===== src/rtl/phy_tx_pkg.sv =====
// phy_tx_pkg: shared constants and helpers for the multilane PHY
// transmit path (default idle symbol, width and index math).
package phy_tx_pkg;

  localparam logic [7:0] IDLE_SYM_DEF = 8'hBC;

  function automatic int clog2(input int n);
    int r;
    r = 0;
    while ((1 << r) < n) r++;
    return (r < 1) ? 1 : r;
  endfunction

  function automatic int ring_idx(
    input int base,
    input int k,
    input int n
  );
    return (base + k) % n;
  endfunction

  function automatic int slice_lsb(
    input int idx,
    input int width
  );
    return idx * width;
  endfunction

endpackage


===== src/rtl/phy_tx_lane_ser.sv =====
// phy_tx_lane_ser: one lane's MSB-first serialiser; loads a word or
// idle symbol on the load strobe and shifts one bit per enabled cycle.
module phy_tx_lane_ser
  import phy_tx_pkg::*;
#(
  parameter int WIDTH = 8
) (
  input  logic             clk_8f,
  input  logic             reset,
  input  logic             enable,
  input  logic             load,
  input  logic [WIDTH-1:0] word,
  input  logic             is_data,
  output logic             ser_out,
  output logic             lane_vld
);

  logic [WIDTH-1:0] sh;

  // The MSB goes straight to ser_out; sh keeps the remaining bits.
  always_ff @(posedge clk_8f) begin
    if (!reset) begin
      sh       <= '0;
      ser_out  <= 1'b0;
      lane_vld <= 1'b0;
    end else if (enable) begin
      if (load) begin
        ser_out  <= word[WIDTH-1];
        sh       <= word << 1;
        lane_vld <= is_data;
      end else begin
        ser_out <= sh[WIDTH-1];
        sh      <= sh << 1;
      end
    end
  end

endmodule


===== src/rtl/phy_tx_multilane.sv =====
// phy_tx_multilane: round-robin arbiter, word FIFO and lane striping.
// Define PHY_TX_IDLE_COMMA_EN to send IDLE_SYM on idle lanes.
module phy_tx_multilane
  import phy_tx_pkg::*;
#(
  parameter int WIDTH     = 8,
  parameter int NUM_IN    = 2,
  parameter int NUM_LANES = 2,
  parameter int DEPTH     = 8,
  parameter logic [WIDTH-1:0] IDLE_SYM = WIDTH'(IDLE_SYM_DEF)
) (
  input  logic                    clk_8f,
  input  logic                    reset,
  input  logic                    enable,
  input  logic [NUM_IN-1:0]       valid_in,
  input  logic [NUM_IN*WIDTH-1:0] data_in,
  output logic [NUM_IN-1:0]       ready_out,
  output logic [NUM_LANES-1:0]    ser_out,
  output logic [NUM_LANES-1:0]    lane_vld,
  output logic                    sym_strb
);

  localparam int PW = clog2(NUM_IN);
  localparam int AW = clog2(DEPTH);
  localparam int CW = clog2(DEPTH + 1);
  localparam int BW = clog2(WIDTH);

`ifdef PHY_TX_IDLE_COMMA_EN
  localparam logic [WIDTH-1:0] IDLE_WORD = IDLE_SYM;
`else
  localparam logic [WIDTH-1:0] IDLE_WORD = IDLE_SYM & '0;
`endif

  logic [BW-1:0]    bit_cnt;
  logic             load;
  logic [PW-1:0]    rr_ptr;
  logic [PW-1:0]    gnt;
  logic [AW-1:0]    wr_ptr;
  logic [AW-1:0]    rd_ptr;
  logic [CW-1:0]    count;
  logic [CW-1:0]    n_pop;
  logic             can_wr;
  logic             wr;
  logic [WIDTH-1:0] wr_word;
  logic [WIDTH-1:0] ch_word [NUM_IN];
  logic [WIDTH-1:0] mem [DEPTH];

  for (genvar i = 0; i < NUM_IN; i++) begin : g_ch
    assign ch_word[i] = data_in[slice_lsb(i, WIDTH) +: WIDTH];
  end

  assign load = enable & (bit_cnt == BW'(WIDTH - 1));
  assign can_wr = reset & enable & (count < CW'(DEPTH));
  assign wr = |ready_out;

  // First valid channel at or after rr_ptr wins.
  always_comb begin
    logic [PW-1:0] c;
    logic          found;
    c         = '0;
    found     = 1'b0;
    ready_out = '0;
    gnt       = '0;
    wr_word   = '0;
    for (int j = 0; j < NUM_IN; j++) begin
      c = PW'(ring_idx(int'(rr_ptr), j, NUM_IN));
      if (can_wr && !found && valid_in[c]) begin
        found        = 1'b1;
        ready_out[c] = 1'b1;
        gnt          = c;
        wr_word      = ch_word[c];
      end
    end
  end

  always_comb begin
    n_pop = '0;
    if (load) begin
      n_pop = (count < CW'(NUM_LANES)) ? count : CW'(NUM_LANES);
    end
  end

  always_ff @(posedge clk_8f) begin
    if (!reset) begin
      bit_cnt  <= '0;
      rr_ptr   <= '0;
      wr_ptr   <= '0;
      rd_ptr   <= '0;
      count    <= '0;
      sym_strb <= 1'b0;
    end else if (enable) begin
      bit_cnt  <= load ? '0 : bit_cnt + 1'b1;
      sym_strb <= load;
      if (wr) begin
        wr_ptr <= wr_ptr + 1'b1;
        rr_ptr <= (gnt == PW'(NUM_IN - 1)) ? '0 : gnt + 1'b1;
      end
      rd_ptr <= rd_ptr + AW'(n_pop);
      count  <= count + CW'(wr) - n_pop;
    end
  end

  always_ff @(posedge clk_8f) begin
    if (wr) mem[wr_ptr] <= wr_word;
  end

  // Lane k takes the k-th oldest word, or idle when fewer are queued.
  for (genvar k = 0; k < NUM_LANES; k++) begin : g_lane
    logic [AW-1:0]    idx;
    logic             is_data;
    logic [WIDTH-1:0] word;

    assign idx     = rd_ptr + AW'(k);
    assign is_data = count > CW'(k);
    assign word    = is_data ? mem[idx] : IDLE_WORD;

    phy_tx_lane_ser #(
      .WIDTH(WIDTH)
    ) u_ser (
      .clk_8f  (clk_8f),
      .reset   (reset),
      .enable  (enable),
      .load    (load),
      .word    (word),
      .is_data (is_data),
      .ser_out (ser_out[k]),
      .lane_vld(lane_vld[k])
    );
  end

endmodule

===== config.mk =====
export PLATFORM = asap7
export DESIGN_NAME = phy_tx_multilane
export DESIGN_NICKNAME = d
export VERILOG_FILES = /design/src/rtl/phy_tx_pkg.sv /design/src/rtl/phy_tx_lane_ser.sv /design/src/rtl/phy_tx_multilane.sv
export SDC_FILE = /design/constraint.sdc
export NUM_CORES = 1
export LEC_CHECK = 0
export BUFFER_PORTS_ARGS = -buffer_cell BUFx3_ASAP7_75t_R
export CORE_AREA = 1 1 14.7 14.9
export CORNER = TC
export DETAILED_ROUTE_END_ITERATION = 8
export DIE_AREA = 0 0 15.7 15.9
export SYNTH_ARGS = -nofsm -noshare
export SYNTH_HDL_FRONTEND = slang
export SYNTH_HIERARCHICAL = 1
export SYNTH_MINIMUM_KEEP_SIZE = 0
export SYNTH_SLANG_ARGS = --single-unit

===== constraint.sdc =====
# times in ps, capacitances in fF
create_clock -name clk_8f -period 850 [get_ports clk_8f]
set_clock_uncertainty 10 [all_clocks]
set_input_delay 42.5 -clock clk_8f [delete_from_list [all_inputs] [get_ports clk_8f]]
set_output_delay 42.5 -clock clk_8f [all_outputs]
set_load 1 [all_outputs]

===== asap7_excerpts/config.mk =====
# Excerpt of asap7/config.mk
# The design's config.mk overrides what is set with ?=.
export DONT_USE_CELLS          = *x1p*_ASAP7* *xp*_ASAP7*
export DONT_USE_CELLS          += SDF* ICG*
export IO_PLACER_H             ?= M4
export IO_PLACER_V             ?= M5
export PLACE_DENSITY ?= 0.60
export MIN_ROUTING_LAYER       ?= M2
export MIN_CLK_ROUTING_LAYER   ?= M4
export MAX_ROUTING_LAYER       ?= M7

===== asap7_excerpts/tech.lef =====
# Excerpt of asap7/lef/asap7_tech_1x_201209.lef
LAYER M2
  TYPE ROUTING ;
  DIRECTION HORIZONTAL ;
  WIDTH 0.018 ;
  PITCH 0.045 0.036 ;
END M2
LAYER M3
  TYPE ROUTING ;
  DIRECTION VERTICAL ;
  PITCH 0.036 ;
  WIDTH 0.018 ;
END M3
LAYER M4
  TYPE ROUTING ;
  DIRECTION HORIZONTAL ;
  PITCH 0.048 ;
  WIDTH 0.024 ;
END M4
LAYER M5
  TYPE ROUTING ;
  DIRECTION VERTICAL ;
  PITCH 0.048 ;
  WIDTH 0.024 ;
END M5
LAYER M6
  TYPE ROUTING ;
  DIRECTION HORIZONTAL ;
  PITCH 0.064 ;
  WIDTH 0.032 ;
END M6
LAYER M7
  TYPE ROUTING ;
  DIRECTION VERTICAL ;
  PITCH 0.064 ;
  WIDTH 0.032 ;
  TYPE ROUTING ;
  DIRECTION VERTICAL ;
END M7
# Excerpt of asap7/lef/asap7sc7p5t_28_R_1x_220121a.lef
SITE asap7sc7p5t
  CLASS CORE ;
  SIZE 0.054 BY 0.270 ;
END asap7sc7p5t

===== asap7_excerpts/setRC.tcl =====
# Excerpt of asap7/setRC.tcl
# kohm/um and fF/um, for estimates until the routed wires are extracted.
set_layer_rc -layer M2 -resistance 4.62311E-02 -capacitance 1.84542E-01
set_layer_rc -layer M3 -resistance 3.63251E-02 -capacitance 1.53955E-01
set_layer_rc -layer M4 -resistance 2.03083E-02 -capacitance 1.89434E-01
set_layer_rc -layer M5 -resistance 1.93005E-02 -capacitance 1.71593E-01
set_layer_rc -layer M6 -resistance 1.18619E-02 -capacitance 1.76146E-01
set_layer_rc -layer M7 -resistance 1.25311E-02 -capacitance 1.47030E-01
set_wire_rc -signal -resistance 3.23151E-02 -capacitance 1.73323E-01
set_wire_rc -clock -resistance 5.13971E-02 -capacitance 1.44549E-01

===== asap7_excerpts/cells.lib =====
/* Excerpt of the cell library that the flow read, with its values unchanged. It holds, for a
   selection of cell families, the type with the most total area after synthesis (run 1). Some cells
   of the worst setup path after synthesis (run 1) are included. Delay tables are given for some
   arcs of that path, cut to the rows and columns near its slews and loads. All files have the units
   and conditions of the first. Other cells, attributes and tables are omitted. */
/* asap7/lib/NLDM/asap7sc7p5t_INVBUF_RVT_TT_nldm_220122.lib.gz */
library (asap7sc7p5t_INVBUF_RVT_TT_nldm_211120) {
  delay_model : table_lookup;
  capacitive_load_unit (1,ff);
  leakage_power_unit : "1pW";
  time_unit : "1ps";
  voltage_unit : "1V";
  nom_temperature : 25;
  nom_voltage : 0.7;
  operating_conditions (PVT_0P7V_25C) {
    process : 1;
    temperature : 25;
    voltage : 0.7;
  }
  lu_table_template (delay_template_7x7_x1) {
    variable_1 : input_net_transition;
    variable_2 : total_output_net_capacitance;
  }
  cell (BUFx3_ASAP7_75t_R) {
    area : 0.08748;
    pin (Y) {
      direction : output;
      function : "A";
      timing () {
        related_pin : "A";
        timing_sense : positive_unate;
        timing_type : combinational;
        cell_fall (delay_template_7x7_x1) {
          index_1 ("10, 20");
          index_2 ("2.88, 5.76");
          values ( \
            "20.5664, 24.3236", \
            "24.2364, 27.9728" \
          );
        }
      }
    }
    pin (A) {
      direction : input;
      capacitance : 0.62959;
    }
  }
  cell (INVx1_ASAP7_75t_R) {
    area : 0.04374;
    pin (Y) {
      direction : output;
      function : "!A";
      timing () {
        related_pin : "A";
        timing_sense : negative_unate;
        timing_type : combinational;
        cell_fall (delay_template_7x7_x1) {
          index_1 ("20, 40");
          index_2 ("1.44, 2.88");
          values ( \
            "13.3743, 18.4017", \
            "17.8226, 24.5832" \
          );
        }
      }
    }
    pin (A) {
      direction : input;
      capacitance : 0.619928;
    }
  }
}
/* asap7/lib/NLDM/asap7sc7p5t_OA_RVT_TT_nldm_211120.lib.gz */
library (asap7sc7p5t_OA_RVT_TT_nldm_211120) {
  cell (OA211x2_ASAP7_75t_R) {
    area : 0.11664;
    leakage_power () {
      value : 158.446;
    }
    pin (Y) {
      direction : output;
      function : "(A1 * B * C) + (A2 * B * C)";
    }
    pin (A1) {
      direction : input;
      capacitance : 0.488092;
    }
    pin (A2) {
      direction : input;
      capacitance : 0.516908;
    }
    pin (B) {
      direction : input;
      capacitance : 0.393812;
    }
    pin (C) {
      direction : input;
      capacitance : 0.404454;
    }
  }
}
/* asap7/lib/NLDM/asap7sc7p5t_SEQ_RVT_TT_nldm_220123.lib */
library (asap7sc7p5t_SEQ_RVT_TT_nldm_220123) {
  lu_table_template (delay_template_7x7) {
    variable_1 : input_net_transition;
    variable_2 : total_output_net_capacitance;
  }
  cell (DFFHQNx1_ASAP7_75t_R) {
    area : 0.2916;
    leakage_power () {
      value : 229.737;
    }
    pin (QN) {
      direction : output;
      function : "IQN";
      timing () {
        related_pin : "CLK";
        timing_sense : non_unate;
        timing_type : rising_edge;
        cell_rise (delay_template_7x7) {
          index_1 ("5, 10");
          index_2 ("2.88, 5.76");
          values ( \
            "59.6949, 73.0025", \
            "61.4278, 74.7336" \
          );
        }
      }
    }
    pin (CLK) {
      direction : input;
      capacitance : 0.474736;
    }
    pin (D) {
      direction : input;
      capacitance : 0.558822;
    }
    ff (IQN,IQNN) {
      clocked_on : "CLK";
      next_state : "!D";
    }
  }
}
/* asap7/lib/NLDM/asap7sc7p5t_SIMPLE_RVT_TT_nldm_211120.lib.gz */
library (asap7sc7p5t_SIMPLE_RVT_TT_nldm_211120) {
  lu_table_template (delay_template_7x7_x1) {
    variable_1 : input_net_transition;
    variable_2 : total_output_net_capacitance;
  }
  cell (AND3x1_ASAP7_75t_R) {
    area : 0.08748;
    pin (Y) {
      direction : output;
      function : "(A * B * C)";
      timing () {
        related_pin : "C";
        timing_sense : positive_unate;
        timing_type : combinational;
        cell_rise (delay_template_7x7_x1) {
          index_1 ("40, 80");
          index_2 ("1.44, 2.88");
          values ( \
            "32.7618, 39.3041", \
            "37.2865, 43.9505" \
          );
        }
      }
    }
    pin (A) {
      direction : input;
      capacitance : 0.589755;
    }
    pin (B) {
      direction : input;
      capacitance : 0.553015;
    }
    pin (C) {
      direction : input;
      capacitance : 0.55229;
    }
  }
  cell (FAx1_ASAP7_75t_R) {
    area : 0.20412;
    pin (CON) {
      direction : output;
      function : "(!A * !B) + (!A * !CI) + (!B * !CI)";
    }
    pin (SN) {
      direction : output;
      function : "(A * B * !CI) + (A * !B * CI) + (!A * B * CI) + (!A * !B * !CI)";
      timing () {
        related_pin : "CI";
        timing_sense : non_unate;
        timing_type : combinational;
        cell_fall (delay_template_7x7_x1) {
          index_1 ("10, 20");
          index_2 ("1.44, 2.88, 5.76");
          values ( \
            "51.8179, 79.0035, 132.937", \
            "54.6979, 82.2491, 136.04" \
          );
        }
      }
    }
    pin (A) {
      direction : input;
      capacitance : 1.82696;
    }
    pin (B) {
      direction : input;
      capacitance : 1.99671;
    }
    pin (CI) {
      direction : input;
      capacitance : 1.49446;
    }
  }
  cell (NAND2x1_ASAP7_75t_R) {
    area : 0.08748;
    leakage_power () {
      value : 91.2355;
    }
    pin (Y) {
      direction : output;
      function : "(!A) + (!B)";
    }
    pin (A) {
      direction : input;
      capacitance : 0.990183;
    }
    pin (B) {
      direction : input;
      capacitance : 0.990331;
    }
  }
  cell (NOR2x1_ASAP7_75t_R) {
    area : 0.08748;
    pin (Y) {
      direction : output;
      function : "(!A * !B)";
      timing () {
        related_pin : "B";
        timing_sense : negative_unate;
        timing_type : combinational;
        cell_rise (delay_template_7x7_x1) {
          index_1 ("20, 40, 80");
          index_2 ("1.44, 2.88");
          values ( \
            "15.8252, 21.623", \
            "20.4139, 27.8606", \
            "26.358, 36.3008" \
          );
        }
      }
    }
    pin (A) {
      direction : input;
      capacitance : 1.00136;
    }
    pin (B) {
      direction : input;
      capacitance : 1.01718;
    }
  }
}

# Use of the excerpt's cells after synthesis (run 1)
# lib_cell count area_um2
set synth_cell_usage {}
lappend synth_cell_usage {DFFHQNx1 100 29.160}
lappend synth_cell_usage {NAND2x1 139 12.160}
lappend synth_cell_usage {OA211x2 79 9.215}
lappend synth_cell_usage {NOR2x1 29 2.537}
lappend synth_cell_usage {INVx1 52 2.274}
lappend synth_cell_usage {AND3x1 18 1.575}
lappend synth_cell_usage {BUFx3 7 0.612}
lappend synth_cell_usage {FAx1 1 0.204}
lappend synth_cell_usage {{types not in the excerpt (27)} 242 25.413}
lappend synth_cell_usage {total 667 83.150}

# Slew, load and delay along the worst setup path after synthesis (run 1)
# Ideal clock, no wire load.
dict set report synth_path_start {
  kind {register to register}
  launch_clock_arrival_ps 0.0
}
# lib_cell pins edges input_slew_ps fanout output_load_fF arc_delay_ps t_out_ps
set synth_arcs {}
lappend synth_arcs {DFFHQNx1 {CLK to QN} {rise to rise} 0.0 5 5.70 71.0 71.0}
lappend synth_arcs {AND3x1 {C to Y} {rise to rise} 60.3 4 2.64 40.5 111.5}
lappend synth_arcs {INVx1 {A to Y} {rise to fall} 29.6 2 1.62 16.2 127.7}
lappend synth_arcs {BUFx3 {A to Y} {fall to fall} 17.9 10 5.76 27.2 154.9}
lappend synth_arcs {OR3x1 {C to Y} {fall to fall} 17.5 2 1.85 35.9 190.9}
lappend synth_arcs {NOR2x1 {B to Y} {fall to rise} 20.1 1 1.49 16.1 206.9}
lappend synth_arcs {FAx1 {CI to SN} {rise to fall} 19.9 2 1.61 57.9 264.9}
lappend synth_arcs {NAND2x1 {B to Y} {fall to rise} 42.2 1 0.40 16.0 280.9}
lappend synth_arcs {OA211x2 {C to Y} {rise to rise} 16.9 1 0.56 27.0 307.9}
dict set report synth_capture {
  arrival_ps 307.9
  required_time_ps 819.9
  slack_ps 512.0
}

==> results_tabular.tex, run 1 <==
\begin{tabular}{lr}
\hline
Metric & Value \\
\hline
\multicolumn{2}{l}{\textbf{Run status}} \\
Run status & complete, no violations \\
\multicolumn{2}{l}{\textbf{Timing}} \\
Number of pins with negative max-slew slack in the final report & 0 \\
Setup repair after global routing missed its margin & false \\
Maximum achievable frequency & 2326 MHz \\
Finish-stage setup viols & 0 \\
Slew at the pin with the worst max-slew slack & 245.5 ps \\
Min Clock Period, post-route & 429.9 ps \\
Post-route setup slack & 420.1 ps \\
Number of endpoints with negative hold slack in the final report & 0 \\
Max\_slew headroom & 23.29\% \\
Period utilization & 50.58\% \\
Setup TNS after final layout & 0 ps \\
\multicolumn{2}{l}{\textbf{Setup path}} \\
Slowest cell on the critical path & DFFHQNx1\_ASAP7\_75t\_R \\
Startpoint type of the worst setup path & flip-flop \\
Endpoint of the most critical register-to-register path & g\_lane[0].u\_ser/sh[2] \\
Arrival @ worst endpoint & 483 ps \\
Reg-to-reg slack, setup & 420 ps \\
Crit-path max cell delay & 141 ps \\
Crit path required time & 903 ps \\
Largest fanout on the critical path & 25 \\
Class of the most critical setup path & reg -> reg \\
Cells along the critical path & INVx2 > OA211x2 > AO21x1 > OA211x2 > AO21x1 > OA211x2 \\
Cell mode on critical path & OA211x2\_ASAP7\_75t\_R \\
Reg2reg path depth & 6 \\
Type of element capturing the critical path & flip-flop \\
\multicolumn{2}{l}{\textbf{Pwr}} \\
Combinational share of power & 19.4\% \\
Switching Fraction & 26.32\% \\
P\_int & 0.0002371 W \\
Sequential share of power & 52.7\% \\
Post-layout power & 0.0003219 W \\
Static leakage power & 79.73 nW \\
Fraction of power consumed by the clock network & 27.9\% \\
IR drop worst, VDD & 0.001155 V \\
Areal power density over the cells & 3811 nW/um\^{}2 \\
Switching pwr & 0.00008473 W \\
\multicolumn{2}{l}{\textbf{Drt}} \\
Count of TritonRoute iterations in the first routing pass & 4 \\
M2 wire length & 715 um \\
Length of routed M4 wiring & 112 um \\
M3 Routed Length & 792 um \\
Vias per cell & 7.530 \\
Post-DRT Antenna Nets & 0 \\
Detailed Route WL & 1658 um \\
Post-route DRC violation count & 0 \\
Total via count after detailed routing & 5723 \\
DRC violation total after the first TritonRoute iteration & 151 \\
Post-detailed-route wirelength per cell & 2.182 um \\
\multicolumn{2}{l}{\textbf{Global routing}} \\
Global route total overflow & 0 \\
Largest net degree at the start of global routing & 67 \\
Overall Global Routing Usage & 8.221\% \\
Number of global-route vias before repair & 5158 \\
Global-route wire length before repair & 2594 um \\
\multicolumn{2}{l}{\textbf{Floorplan}} \\
Y dimension of the die & 15.90 um \\
IO Count & 28 \\
Floorplan Core Area & 188.1 um\^{}2 \\
X dimension of the die & 15.70 um \\
Die Footprint & 249.6 um\^{}2 \\
Starting density of the core & 44.20\% \\
Number of rows in the core area & 51 \\
\multicolumn{2}{l}{\textbf{CTS}} \\
CTS root buf & BUFx4\_ASAP7\_75t\_R \\
Num CTS Buffers & 9 \\
Clock transition at the register clock pins on the worst setup and hold paths after CTS & 29 ps \\
Total clock sinks & 100 \\
Largest buffer count on any clock path & 2 \\
Clock tree from TritonCTS & built \\
Post CTS Setup Buffer Count & 0 \\
H-tree levels & 3 \\
Number of hold buffers added after CTS & 0 \\
Later-pin clock latency in the skew report & 67 ps \\
Gates resized, CTS repair & 0 \\
\multicolumn{2}{l}{\textbf{Cells and area}} \\
Most common cell after layout, fill and taps aside & NAND2x1\_ASAP7\_75t\_R \\
Post-route core utilization & 44.89\% \\
Total inserted antenna cells & 0 \\
NumNets Final & 676 \\
Most frequent cells in the layout & NAND2x1\_ASAP7\_75t\_R, DFFHQNx1\_ASAP7\_75t\_R, OA211x2\_ASAP7\_75t\_R, OA21x2\_ASAP7\_75t\_R, INVx1\_ASAP7\_75t\_R \\
Fill cell total of the finished layout & 975 \\
Fraction of final layout cells sized beyond drive strength 1 & 35.11\% \\
Post-synthesis to final-layout area growth & 1.560\% \\
Number of non-filler instances in the completed layout & 760 \\
\multicolumn{2}{l}{\textbf{Yosys}} \\
Count of unique library cells instantiated by Yosys & 35 \\
Proportion of synthesized chip area in sequential cells & 35.07\% \\
Ys flop type & DFFHQNx1\_ASAP7\_75t\_R \\
Number of nets produced by synthesis & 689 \\
Synthesized flop and latch total & 100 \\
Synthesized instance count & 667 \\
Area contributors post-synth & DFFHQNx1\_ASAP7\_75t\_R, NAND2x1\_ASAP7\_75t\_R, OA211x2\_ASAP7\_75t\_R \\
Yosys warning count & 34 \\
Top cell type's share of synthesized area & 35.07\% \\
Cell area after synthesis & 83.15 um\^{}2 \\
Avg Cell Area, Syn & 0.1247 um\^{}2 \\
Proportion of register bits with asynchronous set or reset after synthesis & 0\% \\
Top cell type by total area after synthesis & DFFHQNx1\_ASAP7\_75t\_R \\
\multicolumn{2}{l}{\textbf{Placed design}} \\
Post-placement cell count & 745 \\
Post-DP HPWL & 1097 um \\
I/O Buffers & 27 \\
Worst slack, placed & 429.6 ps \\
Global placer's final weighted congestion & 0.5381 \\
\multicolumn{2}{l}{\textbf{Min path}} \\
Worst hold path stage count & 2 \\
Tightest Hold Check Type & in -> reg \\
Worst Hold Launch & reset \\
Hold Path End & rd\_ptr[2] \\
\multicolumn{2}{l}{\textbf{Flow run}} \\
Number of max-cap violations & 0 \\
\hline
\end{tabular}
## power groups by stage
stage | Combinational [W] | Clock (W) | Sequential (W)
6_report | 0.0000623 | 0.0000898 | 0.000170
5_1_grt | 0.0000653 | 0.0000950 | 0.000171
4_1_cts | 0.0000622 | 0.0000907 | 0.000170
3_5_place_dp | 0.0000619 | 0 | 0.000176
3_3_place_gp | 0.0000614 | 0 | 0.000176
2_1_floorplan | 0.0000567 | 0 | 0.000174
## registers in the layout (all words and copies together), names as in the netlist, named ones only
signal,count
bit_cnt,3
count,4
g_lane.u_ser/lane_vld,2
g_lane.u_ser/ser_out,2
g_lane.u_ser/sh,14
mem,64
rd_ptr,3
rr_ptr,1
sym_strb,1
wr_ptr,3
## critical path, delay by kind of cell, from the launching register on
kind	cells	cell delay [ps]
AO/OA/AOI/OAI	5	181
flip-flops	1	141
buffers and inverters	1	87
## through the flow
stage	area, um^2	hold slack (ps)
after floorplan	83.15	35.59
after global placement	82.46	54.84
after CTS	84.45	16.26
after detailed placement	82.46	55.42
after global routing	84.45	19.18
final	84.45	22.23
## Yosys cell counts (2+ instances only)
library cell / n
AO21x1_ASAP7_75t_R: 33
XNOR2x2_ASAP7_75t_R: 5
AND5x1_ASAP7_75t_R: 2
XOR2x2_ASAP7_75t_R: 2
AND2x2_ASAP7_75t_R: 11
BUFx3_ASAP7_75t_R: 7
OA211x2_ASAP7_75t_R: 79
BUFx12f_ASAP7_75t_R: 7
NAND2x1_ASAP7_75t_R: 139
OA21x2_ASAP7_75t_R: 73
DFFHQNx1_ASAP7_75t_R: 100
INVx4_ASAP7_75t_R: 2
OR3x1_ASAP7_75t_R: 37
INVx2_ASAP7_75t_R: 3
INVx1_ASAP7_75t_R: 52
NAND2x2_ASAP7_75t_R: 3
OAI21x1_ASAP7_75t_R: 2
OR2x2_ASAP7_75t_R: 2
BUFx2_ASAP7_75t_R: 26
AND3x1_ASAP7_75t_R: 18
BUFx6f_ASAP7_75t_R: 12
AO32x1_ASAP7_75t_R: 9
AND4x1_ASAP7_75t_R: 3
NOR2x1_ASAP7_75t_R: 29
## cell families (layout without fill, tap and decap cells)
group | after synthesis | in the layout | synth area share, %
simple gates | 253 | 253 | 27.65
compound gates | 196 | 196 | 25.06
buf+inv | 110 | 101 | 10.63
flops | 100 | 100 | 35.07
xor+xnor | 7 | 7 | 1.350
fa+ha+maj | 1 | 1 | 0.2455
## metal layers
layer / vias to the layer above / track usage (%) / share of wire [%]
M1: 2238 / - / -
M2: 3191 / 19.71 / 43
M3: 261 / 16.58 / 48
M4: 33 / 1.759 / 6.8
M5: 0 / 1.733 / 2.2
M6: 0 / 0 / 0
M7: - / 0 / 0
## how the worst max path moves through the flow
stage | start | slack, ps | endpoint | cells past startpoint
after detailed placement | flip-flop | 430 | g_lane[0].u_ser/sh[2] | 6
after floorplan | count[3] | 512 | rd_ptr[1] | 8
after CTS | flip-flop | 423 | g_lane[0].u_ser/sh[2] | 6
after global placement | flip-flop | 439 | g_lane[0].u_ser/sh[2] | 6
after global routing | flip-flop | 408 | g_lane[0].u_ser/sh[4] | 6
final | flip-flop | 420 | g_lane[0].u_ser/sh[2] | 6
## area by class of cell
| type | count | area (um^2) | share of cell area [%] |
|---|---|---|---|
| multi-input combinational | 457 | 45.15 | 53.47 |
| inverter | 57 | 2.624 | 3.108 |
| sequential | 100 | 29.17 | 34.55 |
| clock inverter | 2 | 0.1458 | 0.1727 |
| timing repair buffer | 29 | 2.537 | 3.004 |
| tap | 102 | 2.974 | 3.522 |
| clock buffer | 13 | 1.837 | 2.175 |
Power figures use the tool's default switching activity.
==> run 2: changes to the inputs <==
ABC_AREA = 1   (was default)
CORE_AREA = 1 1 14.9 15.1   (was 1 1 14.7 14.9)
DIE_AREA = 0 0 15.9 16.1   (was 0 0 15.7 15.9)
clock period = 409 ps   (was 850 ps; I/O delays follow)
==> results_tabular.tex, run 2 <==
\begin{tabular}{lr}
\hline
Metric & Value \\
\hline
\multicolumn{2}{l}{\textbf{Timing}} \\
Finish-stage setup viols & 0 (unchanged) \\
Period utilization & 88.75\% (was 50.58\%) \\
Setup repair after global routing missed its margin & false (unchanged) \\
Number of pins with negative max-slew slack in the final report & 0 (unchanged) \\
Hold slack & 7.037 ps (was 22.23 ps) \\
Max\_slew headroom & 42.47\% (was 23.29\%) \\
Setup TNS after final layout & 0 ps (unchanged) \\
Number of endpoints with negative hold slack in the final report & 0 (unchanged) \\
Slew at the pin with the worst max-slew slack & 184.1 ps (was 245.5 ps) \\
Min Clock Period, post-route & 363.0 ps (was 429.9 ps) \\
Maximum achievable frequency & 2755 MHz (was 2326 MHz) \\
\multicolumn{2}{l}{\textbf{Global routing}} \\
Global route total overflow & 0 (unchanged) \\
Number of global-route vias before repair & 5468 (was 5158) \\
Overall Global Routing Usage & 8.368\% (was 8.221\%) \\
Largest net degree at the start of global routing & 33 (was 67) \\
Global-route wire length before repair & 2701 um (was 2594 um) \\
\multicolumn{2}{l}{\textbf{CTS}} \\
Gates resized, CTS repair & 0 (unchanged) \\
Number of hold buffers added after CTS & 34 (was 0) \\
Largest buffer count on any clock path & 2 (unchanged) \\
Clock transition at the register clock pins on the worst setup and hold paths after CTS & 30 ps (was 29 ps) \\
CTS root buf & BUFx4\_ASAP7\_75t\_R (unchanged) \\
Total clock sinks & 100 (unchanged) \\
H-tree levels & 3 (unchanged) \\
Clock tree from TritonCTS & built (unchanged) \\
Num CTS Buffers & 9 (unchanged) \\
Post CTS Setup Buffer Count & 0 (unchanged) \\
Later-pin clock latency in the skew report & 68 ps (was 67 ps) \\
\multicolumn{2}{l}{\textbf{Setup path}} \\
Reg-to-reg slack, setup & 46 ps (was 420 ps) \\
Startpoint type of the worst setup path & flip-flop (unchanged) \\
Arrival @ worst endpoint & 409 ps (was 483 ps) \\
Reg2Reg Launch Point & count[3] \\
Reg2reg path depth & 9 (was 6) \\
Class of the most critical setup path & reg -> reg (unchanged) \\
Endpoint of the most critical register-to-register path & mem[0][5] (was g\_lane[0].u\_ser/sh[2]) \\
Crit path required time & 455 ps (was 903 ps) \\
Type of element capturing the critical path & flip-flop (unchanged) \\
Largest fanout on the critical path & 16 (was 25) \\
\multicolumn{2}{l}{\textbf{Min path}} \\
Worst hold path stage count & 5 (was 2) \\
Hold Path End & bit\_cnt[0] (was rd\_ptr[2]) \\
Worst Hold Launch & enable (was reset) \\
Tightest Hold Check Type & in -> reg (unchanged) \\
\multicolumn{2}{l}{\textbf{Pwr}} \\
Static leakage power & 84.65 nW (was 79.73 nW) \\
Fraction of power consumed by the clock network & 33.3\% (was 27.9\%) \\
Combinational share of power & 15.0\% (was 19.4\%) \\
P\_int & 0.0004448 W (was 0.0002371 W) \\
IR drop worst, VDD & 0.002206 V (was 0.001155 V) \\
Switching pwr & 0.0001576 W (was 0.00008473 W) \\
Switching Fraction & 26.16\% (was 26.32\%) \\
Sequential share of power & 51.7\% (was 52.7\%) \\
Areal power density over the cells & 6555 nW/um\^{}2 (was 3811 nW/um\^{}2) \\
\multicolumn{2}{l}{\textbf{Placed design}} \\
Global placer's final weighted congestion & 0.5463 (was 0.5381) \\
I/O Buffers & 27 (unchanged) \\
Post-DP HPWL & 1238 um (was 1097 um) \\
Post-Place Cell Area & 87.19 um\^{}2 (was 82.46 um\^{}2) \\
\multicolumn{2}{l}{\textbf{Floorplan}} \\
X dimension of the die & 15.90 um (was 15.70 um) \\
Starting density of the core & 44.98\% (was 44.20\%) \\
IO Count & 28 (unchanged) \\
Die Footprint & 256.0 um\^{}2 (was 249.6 um\^{}2) \\
Number of rows in the core area & 51 (unchanged) \\
Floorplan Core Area & 190.4 um\^{}2 (was 188.1 um\^{}2) \\
Y dimension of the die & 16.10 um (was 15.90 um) \\
\multicolumn{2}{l}{\textbf{Cells and area}} \\
Most common cell after layout, fill and taps aside & NAND2x1\_ASAP7\_75t\_R (unchanged) \\
Biggest register & mem (unchanged) \\
NumNets Final & 773 (was 676) \\
Total inserted antenna cells & 0 (unchanged) \\
Fraction of final layout cells sized beyond drive strength 1 & 17.99\% (was 35.11\%) \\
Multi-input gate area in the final layout & 46.20 um\^{}2 (was 45.15 um\^{}2) \\
Post-synthesis to final-layout area growth & 7.357\% (was 1.560\%) \\
Fill cell total of the finished layout & 1007 (was 975) \\
Biggest registers after layout & mem x64, g\_lane.u\_ser/sh x14, count x4 (unchanged) \\
Most frequent cells in the layout & NAND2x1\_ASAP7\_75t\_R, INVx1\_ASAP7\_75t\_R, DFFHQNx1\_ASAP7\_75t\_R, OAI21x1\_ASAP7\_75t\_R, AO21x1\_ASAP7\_75t\_R (was NAND2x1\_ASAP7\_75t\_R, DFFHQNx1\_ASAP7\_75t\_R, OA211x2\_ASAP7\_75t\_R, OA21x2\_ASAP7\_75t\_R, INVx1\_ASAP7\_75t\_R) \\
Largest register FFs & 64 (unchanged) \\
Post-route core utilization & 48.28\% (was 44.89\%) \\
Fin area & 91.91 um\^{}2 (was 84.45 um\^{}2) \\
Footprint of the flip-flops and latches & 29.16 um\^{}2 (was 29.17 um\^{}2) \\
\multicolumn{2}{l}{\textbf{Yosys}} \\
Proportion of synthesized chip area in sequential cells & 34.06\% (was 35.07\%) \\
Proportion of register bits with asynchronous set or reset after synthesis & 0\% (unchanged) \\
Area contributors post-synth & DFFHQNx1\_ASAP7\_75t\_R, NAND2x1\_ASAP7\_75t\_R, OAI21x1\_ASAP7\_75t\_R (was DFFHQNx1\_ASAP7\_75t\_R, NAND2x1\_ASAP7\_75t\_R, OA211x2\_ASAP7\_75t\_R) \\
Synthesized flop and latch total & 100 (unchanged) \\
Commonest cells in the synthesized netlist & NAND2x1\_ASAP7\_75t\_R, INVx1\_ASAP7\_75t\_R, DFFHQNx1\_ASAP7\_75t\_R (was NAND2x1\_ASAP7\_75t\_R, DFFHQNx1\_ASAP7\_75t\_R, OA211x2\_ASAP7\_75t\_R) \\
Synthesized instance count & 702 (was 667) \\
Top cell type by total area after synthesis & DFFHQNx1\_ASAP7\_75t\_R (unchanged) \\
Cell area after synthesis & 85.61 um\^{}2 (was 83.15 um\^{}2) \\
Most frequent cell after synthesis & NAND2x1\_ASAP7\_75t\_R (unchanged) \\
Ys flop type & DFFHQNx1\_ASAP7\_75t\_R (unchanged) \\
Avg Cell Area, Syn & 0.1220 um\^{}2 (was 0.1247 um\^{}2) \\
Count of unique library cells instantiated by Yosys & 27 (was 35) \\
Number of nets produced by synthesis & 724 (was 689) \\
Yosys warning count & 34 (unchanged) \\
Top cell type's share of synthesized area & 34.06\% (was 35.07\%) \\
\multicolumn{2}{l}{\textbf{Drt}} \\
Total via count after detailed routing & 5832 (was 5723) \\
Post-route DRC violation count & 0 (unchanged) \\
Post-detailed-route wirelength per cell & 1.987 um (was 2.182 um) \\
M2 wire length & 742 um (was 715 um) \\
Post-DRT Antenna Nets & 0 (unchanged) \\
M3 Routed Length & 836 um (was 792 um) \\
DRC violation total after the first TritonRoute iteration & 80 (was 151) \\
Detailed Route WL & 1705 um (was 1658 um) \\
Vias per cell & 6.797 (was 7.530) \\
Length of routed M4 wiring & 112 um (unchanged) \\
Count of TritonRoute iterations in the first routing pass & 3 (was 4) \\
\multicolumn{2}{l}{\textbf{Flow run}} \\
Number of max-cap violations & 0 (unchanged) \\
\multicolumn{2}{l}{\textbf{Run status}} \\
Run status & complete, no violations (unchanged) \\
\hline
\end{tabular}
run 2: through the flow:
stage	cells	setup WS, ps	power [W]
finish	858	46.01	0.0006025
global route	858	32.52	0.0006190
CTS	858	48.88	0.0006065
detailed placement	808	72.85	0.0004089
global placement	808	80.89	0.0004082
floorplan	702	89.30	0.0003957
run 2: kinds of logic (layout without fill, tap and decap cells):
logic type / after synthesis / count (layout) / share of synthesized area, %
AND/OR/NAND/NOR: 188 / 188 / 20.21
adder cells (fa/ha/maj): 1 / 1 / 0.2384
XOR/XNOR: 2 / 2 / 0.3747
AO/OA/AOI/OAI: 258 / 258 / 33.14
flip-flops: 100 / 100 / 34.06
buffers and inverters: 153 / 207 / 11.97
run 2: layer usage:
layer | up-vias | GRT usage, % | share of wire (%)
M1 | 2392 | - | -
M2 | 3199 | 20.58 | 44
M3 | 229 | 16.70 | 49
M4 | 12 | 2.269 | 6.6
M5 | 0 | 1.076 | 0.76
M6 | 0 | 0 | 0
M7 | - | 0 | 0
run 2: how the worst max path moves through the flow:
stage,from,to
after floorplan,bit_cnt[0],rd_ptr[1]
after global routing,count[3],mem[0][5]
after global placement,count[3],mem[0][4]
final,count[3],mem[0][5]
after detailed placement,count[3],mem[0][6]
after CTS,count[3],mem[0][5]
run 2: area by class of cell:
cell class,instances,share of cell area [%]
Inverter,114,5.536
Sequential cell,100,31.73
Tap cell,102,3.236
Timing Repair Buffer,77,6.789
Multi-Input combinational cell,449,50.27
Clock inverter,1,0.07931
Clock buffer,15,2.364
run 2: power by group through the flow:
stage	Clock, W	Sequential (W)	Combinational (W)
finish	0.000200	0.000312	0.0000905
global route	0.000211	0.000312	0.0000954
CTS	0.000204	0.000312	0.0000905
detailed placement	0	0.000324	0.0000846
global placement	0	0.000324	0.0000839
floorplan	0	0.000323	0.0000725
run 2: worst max-delay path, stage by stage (launching register included):
cell and delay (ps):
DFFHQNx1_ASAP7_75t_R 68, INVx1_ASAP7_75t_R 26, NOR2x2_ASAP7_75t_R 20, NAND2x2_ASAP7_75t_R 35, INVx3_ASAP7_75t_R 15, NAND2x1_ASAP7_75t_R 21
OR3x1_ASAP7_75t_R 86, NAND2x1_ASAP7_75t_R 25, OAI21x1_ASAP7_75t_R 13, BUFx2_ASAP7_75t_R 24
==> run 3: changes to the inputs <==
ABC_AREA = default   (was 1)
CORE_AREA = 1 1 14.7 14.9   (was 1 1 14.9 15.1)
DIE_AREA = 0 0 15.7 15.9   (was 0 0 15.9 16.1)
==> results_tabular.tex, run 3 (synthesis results as in run 1) <==
\begin{tabular}{lr}
\hline
Metric & Value \\
\hline
\multicolumn{2}{l}{\textbf{CTS}} \\
Gates resized, CTS repair & 0 (unchanged) \\
Clock tree from TritonCTS & built (unchanged) \\
Largest buffer count on any clock path & 2 (unchanged) \\
Clock transition at the register clock pins on the worst setup and hold paths after CTS & 32 ps (was 30 ps) \\
Post CTS Setup Buffer Count & 0 (unchanged) \\
Number of hold buffers added after CTS & 4 (was 34) \\
Later-pin clock latency in the skew report & 69 ps (was 68 ps) \\
Num CTS Buffers & 9 (unchanged) \\
H-tree levels & 3 (unchanged) \\
Total clock sinks & 100 (unchanged) \\
CTS root buf & BUFx4\_ASAP7\_75t\_R (unchanged) \\
\multicolumn{2}{l}{\textbf{Setup path}} \\
Reg2Reg Launch Point & count[3] (unchanged) \\
Launching instance or port of the critical path & count[3] (unchanged) \\
Endpoint of the most critical register-to-register path & rd\_ptr[1] (was mem[0][5]) \\
Worst setup path endpoint & rd\_ptr[1] (was mem[0][5]) \\
Reg2reg path depth & 7 (was 9) \\
Crit path required time & 454 ps (was 455 ps) \\
Largest fanout on the critical path & 10 (was 16) \\
Arrival @ worst endpoint & 385 ps (was 409 ps) \\
Class of the most critical setup path & reg -> reg (unchanged) \\
Reg-to-reg slack, setup & 69 ps (was 46 ps) \\
Type of element capturing the critical path & flip-flop (unchanged) \\
Startpoint type of the worst setup path & flip-flop (unchanged) \\
\multicolumn{2}{l}{\textbf{Pwr}} \\
Post-layout power & 0.0006810 W (was 0.0006025 W) \\
P\_int & 0.0004968 W (was 0.0004448 W) \\
Areal power density over the cells & 7920 nW/um\^{}2 (was 6555 nW/um\^{}2) \\
IR drop worst, VDD & 0.002034 V (was 0.002206 V) \\
Fraction of power consumed by the clock network & 28.4\% (was 33.3\%) \\
Switching pwr & 0.0001841 W (was 0.0001576 W) \\
Switching Fraction & 27.03\% (was 26.16\%) \\
Sequential share of power & 52.0\% (was 51.7\%) \\
Combinational share of power & 19.6\% (was 15.0\%) \\
Static leakage power & 82.28 nW (was 84.65 nW) \\
\multicolumn{2}{l}{\textbf{Drt}} \\
Post-route DRC violation count & 0 (unchanged) \\
Length of routed M4 wiring & 100 um (was 112 um) \\
DRC violation total after the first TritonRoute iteration & 183 (was 80) \\
M2 wire length & 725 um (was 742 um) \\
M3 Routed Length & 844 um (was 836 um) \\
Vias per cell & 7.362 (was 6.797) \\
Detailed Route WL & 1704 um (was 1705 um) \\
Post-DRT Antenna Nets & 0 (unchanged) \\
Count of TritonRoute iterations in the first routing pass & 4 (was 3) \\
Total via count after detailed routing & 5713 (was 5832) \\
Post-detailed-route wirelength per cell & 2.196 um (was 1.987 um) \\
\multicolumn{2}{l}{\textbf{Cells and area}} \\
Post-synthesis to final-layout area growth & 3.401\% (was 7.357\%) \\
Total inserted antenna cells & 0 (unchanged) \\
Largest register FFs & 64 (unchanged) \\
Post-route core utilization & 45.70\% (was 48.28\%) \\
Number of non-filler instances in the completed layout & 776 (was 858) \\
Fraction of final layout cells sized beyond drive strength 1 & 36.65\% (was 17.99\%) \\
Biggest register & mem (unchanged) \\
Most common cell after layout, fill and taps aside & NAND2x1\_ASAP7\_75t\_R (unchanged) \\
Most frequent cells in the layout & NAND2x1\_ASAP7\_75t\_R, DFFHQNx1\_ASAP7\_75t\_R, OA211x2\_ASAP7\_75t\_R, OA21x2\_ASAP7\_75t\_R, INVx1\_ASAP7\_75t\_R (was NAND2x1\_ASAP7\_75t\_R, INVx1\_ASAP7\_75t\_R, DFFHQNx1\_ASAP7\_75t\_R, OAI21x1\_ASAP7\_75t\_R, AO21x1\_ASAP7\_75t\_R) \\
Fill cell total of the finished layout & 976 (was 1007) \\
NumNets Final & 691 (was 773) \\
Biggest registers after layout & mem x64, g\_lane.u\_ser/sh x14, count x4 (unchanged) \\
\multicolumn{2}{l}{\textbf{Timing}} \\
Finish-stage setup viols & 0 (unchanged) \\
Min Clock Period, post-route & 339.8 ps (was 363.0 ps) \\
Number of endpoints with negative hold slack in the final report & 0 (unchanged) \\
Period utilization & 83.08\% (was 88.75\%) \\
Setup TNS after final layout & 0 ps (unchanged) \\
Setup repair after global routing missed its margin & false (unchanged) \\
Max\_slew headroom & 47.30\% (was 42.47\%) \\
Number of pins with negative max-slew slack in the final report & 0 (unchanged) \\
Maximum achievable frequency & 2943 MHz (was 2755 MHz) \\
Slew at the pin with the worst max-slew slack & 168.6 ps (was 184.1 ps) \\
\multicolumn{2}{l}{\textbf{Flow run}} \\
Number of max-cap violations & 0 (unchanged) \\
\multicolumn{2}{l}{\textbf{Global routing}} \\
Number of global-route vias before repair & 5144 (was 5468) \\
Largest net degree at the start of global routing & 37 (was 33) \\
Global route total overflow & 0 (unchanged) \\
Overall Global Routing Usage & 8.334\% (was 8.368\%) \\
Global-route wire length before repair & 2620 um (was 2701 um) \\
\multicolumn{2}{l}{\textbf{Placed design}} \\
Post-placement cell count & 754 (was 808) \\
Global placer's final weighted congestion & 0.5489 (was 0.5463) \\
Post-DP HPWL & 1206 um (was 1238 um) \\
I/O Buffers & 27 (unchanged) \\
\multicolumn{2}{l}{\textbf{Floorplan}} \\
Y dimension of the die & 15.90 um (was 16.10 um) \\
IO Count & 28 (unchanged) \\
Floorplan Core Area & 188.1 um\^{}2 (was 190.4 um\^{}2) \\
Starting density of the core & 44.20\% (was 44.98\%) \\
Number of rows in the core area & 51 (unchanged) \\
Die Footprint & 249.6 um\^{}2 (was 256.0 um\^{}2) \\
X dimension of the die & 15.70 um (was 15.90 um) \\
\multicolumn{2}{l}{\textbf{Min path}} \\
Tightest Hold Check Type & in -> reg (unchanged) \\
\multicolumn{2}{l}{\textbf{Run status}} \\
Run status & complete, no violations (unchanged) \\
\hline
\end{tabular}
-- run 3: changes by cell type in the layout (fill, tap and decap cells not counted), sizes merged, moves of 35 or more --
cell / previous run / this run
BUF: 92 / 57
INV: 115 / 60
OA211: 0 / 79
AO21: 75 / 33
OA21: 20 / 73
AOI21: 43 / 0
OAI21: 82 / 2
-- run 3: power groups by stage --
| stage | logic, W | clock network [W] | registers, W |
|---|---|---|---|
| after floorplan | 0.000118 | 0 | 0.000363 |
| after global placement | 0.000130 | 0 | 0.000367 |
| after detailed placement | 0.000131 | 0 | 0.000367 |
| after CTS | 0.000132 | 0.000196 | 0.000354 |
| after global routing | 0.000139 | 0.000203 | 0.000356 |
| final | 0.000133 | 0.000193 | 0.000354 |
-- run 3: cell type report --
| cell class | count | area [um^2] | share of cell area (%) |
|---|---|---|---|
| Multi-Input combinational cell | 457 | 45.15 | 52.52 |
| Sequential cell | 100 | 29.17 | 33.93 |
| Timing Repair Buffer | 44 | 3.937 | 4.579 |
| Tap cell | 102 | 2.974 | 3.459 |
| Inverter | 57 | 2.624 | 3.052 |
| Clock buffer | 13 | 1.837 | 2.137 |
| Clock inverter | 3 | 0.2770 | 0.3222 |
-- run 3: how the worst min path moves through the flow --
| stage | slack (ps) | from | endpoint | depth (start not counted) |
|---|---|---|---|---|
| 6_report | 3 | data_in[12] | mem[7][4] | 3 |
| 5_1_grt | 0.2 | data_in[12] | mem[1][4] | 3 |
| 4_1_cts | 2 | data_in[12] | mem[7][4] | 3 |
| 3_5_place_dp | 51 | reset | wr_ptr[0] | 2 |
| 3_3_place_gp | 50 | reset | wr_ptr[0] | 2 |
| 2_1_floorplan | 14 | reset | g_lane[0].u_ser/sh[1] | 1 |
-- run 3: through the flow --
stage,hold slack (ps),setup WS (ps),cell area (um^2)
floorplan,13.54,70.98,83.15
global placement,49.95,86.36,83.43
detailed placement,50.79,79.18,83.43
CTS,1.849,71.50,85.83
global route,0.1722,58.38,85.98
finish,2.778,69.19,85.98
-- run 3: worst max-delay path, stage by stage (launching register included) --
cell and delay [ps]:
DFFHQNx1_ASAP7_75t_R 81, AND3x1_ASAP7_75t_R 44, INVx1_ASAP7_75t_R 17, BUFx3_ASAP7_75t_R 31, AND2x4_ASAP7_75t_R 26, FAx1_ASAP7_75t_R 70
NAND2x1_ASAP7_75t_R 19, OA211x2_ASAP7_75t_R 29
-- run 3: per-layer routing --
layer  track usage (%)  share of wire, %
M2               19.75                43
M3               16.97                50
M4               1.965               5.9
M5               1.650               1.9
M6                   0                 0
M7                   0                 0
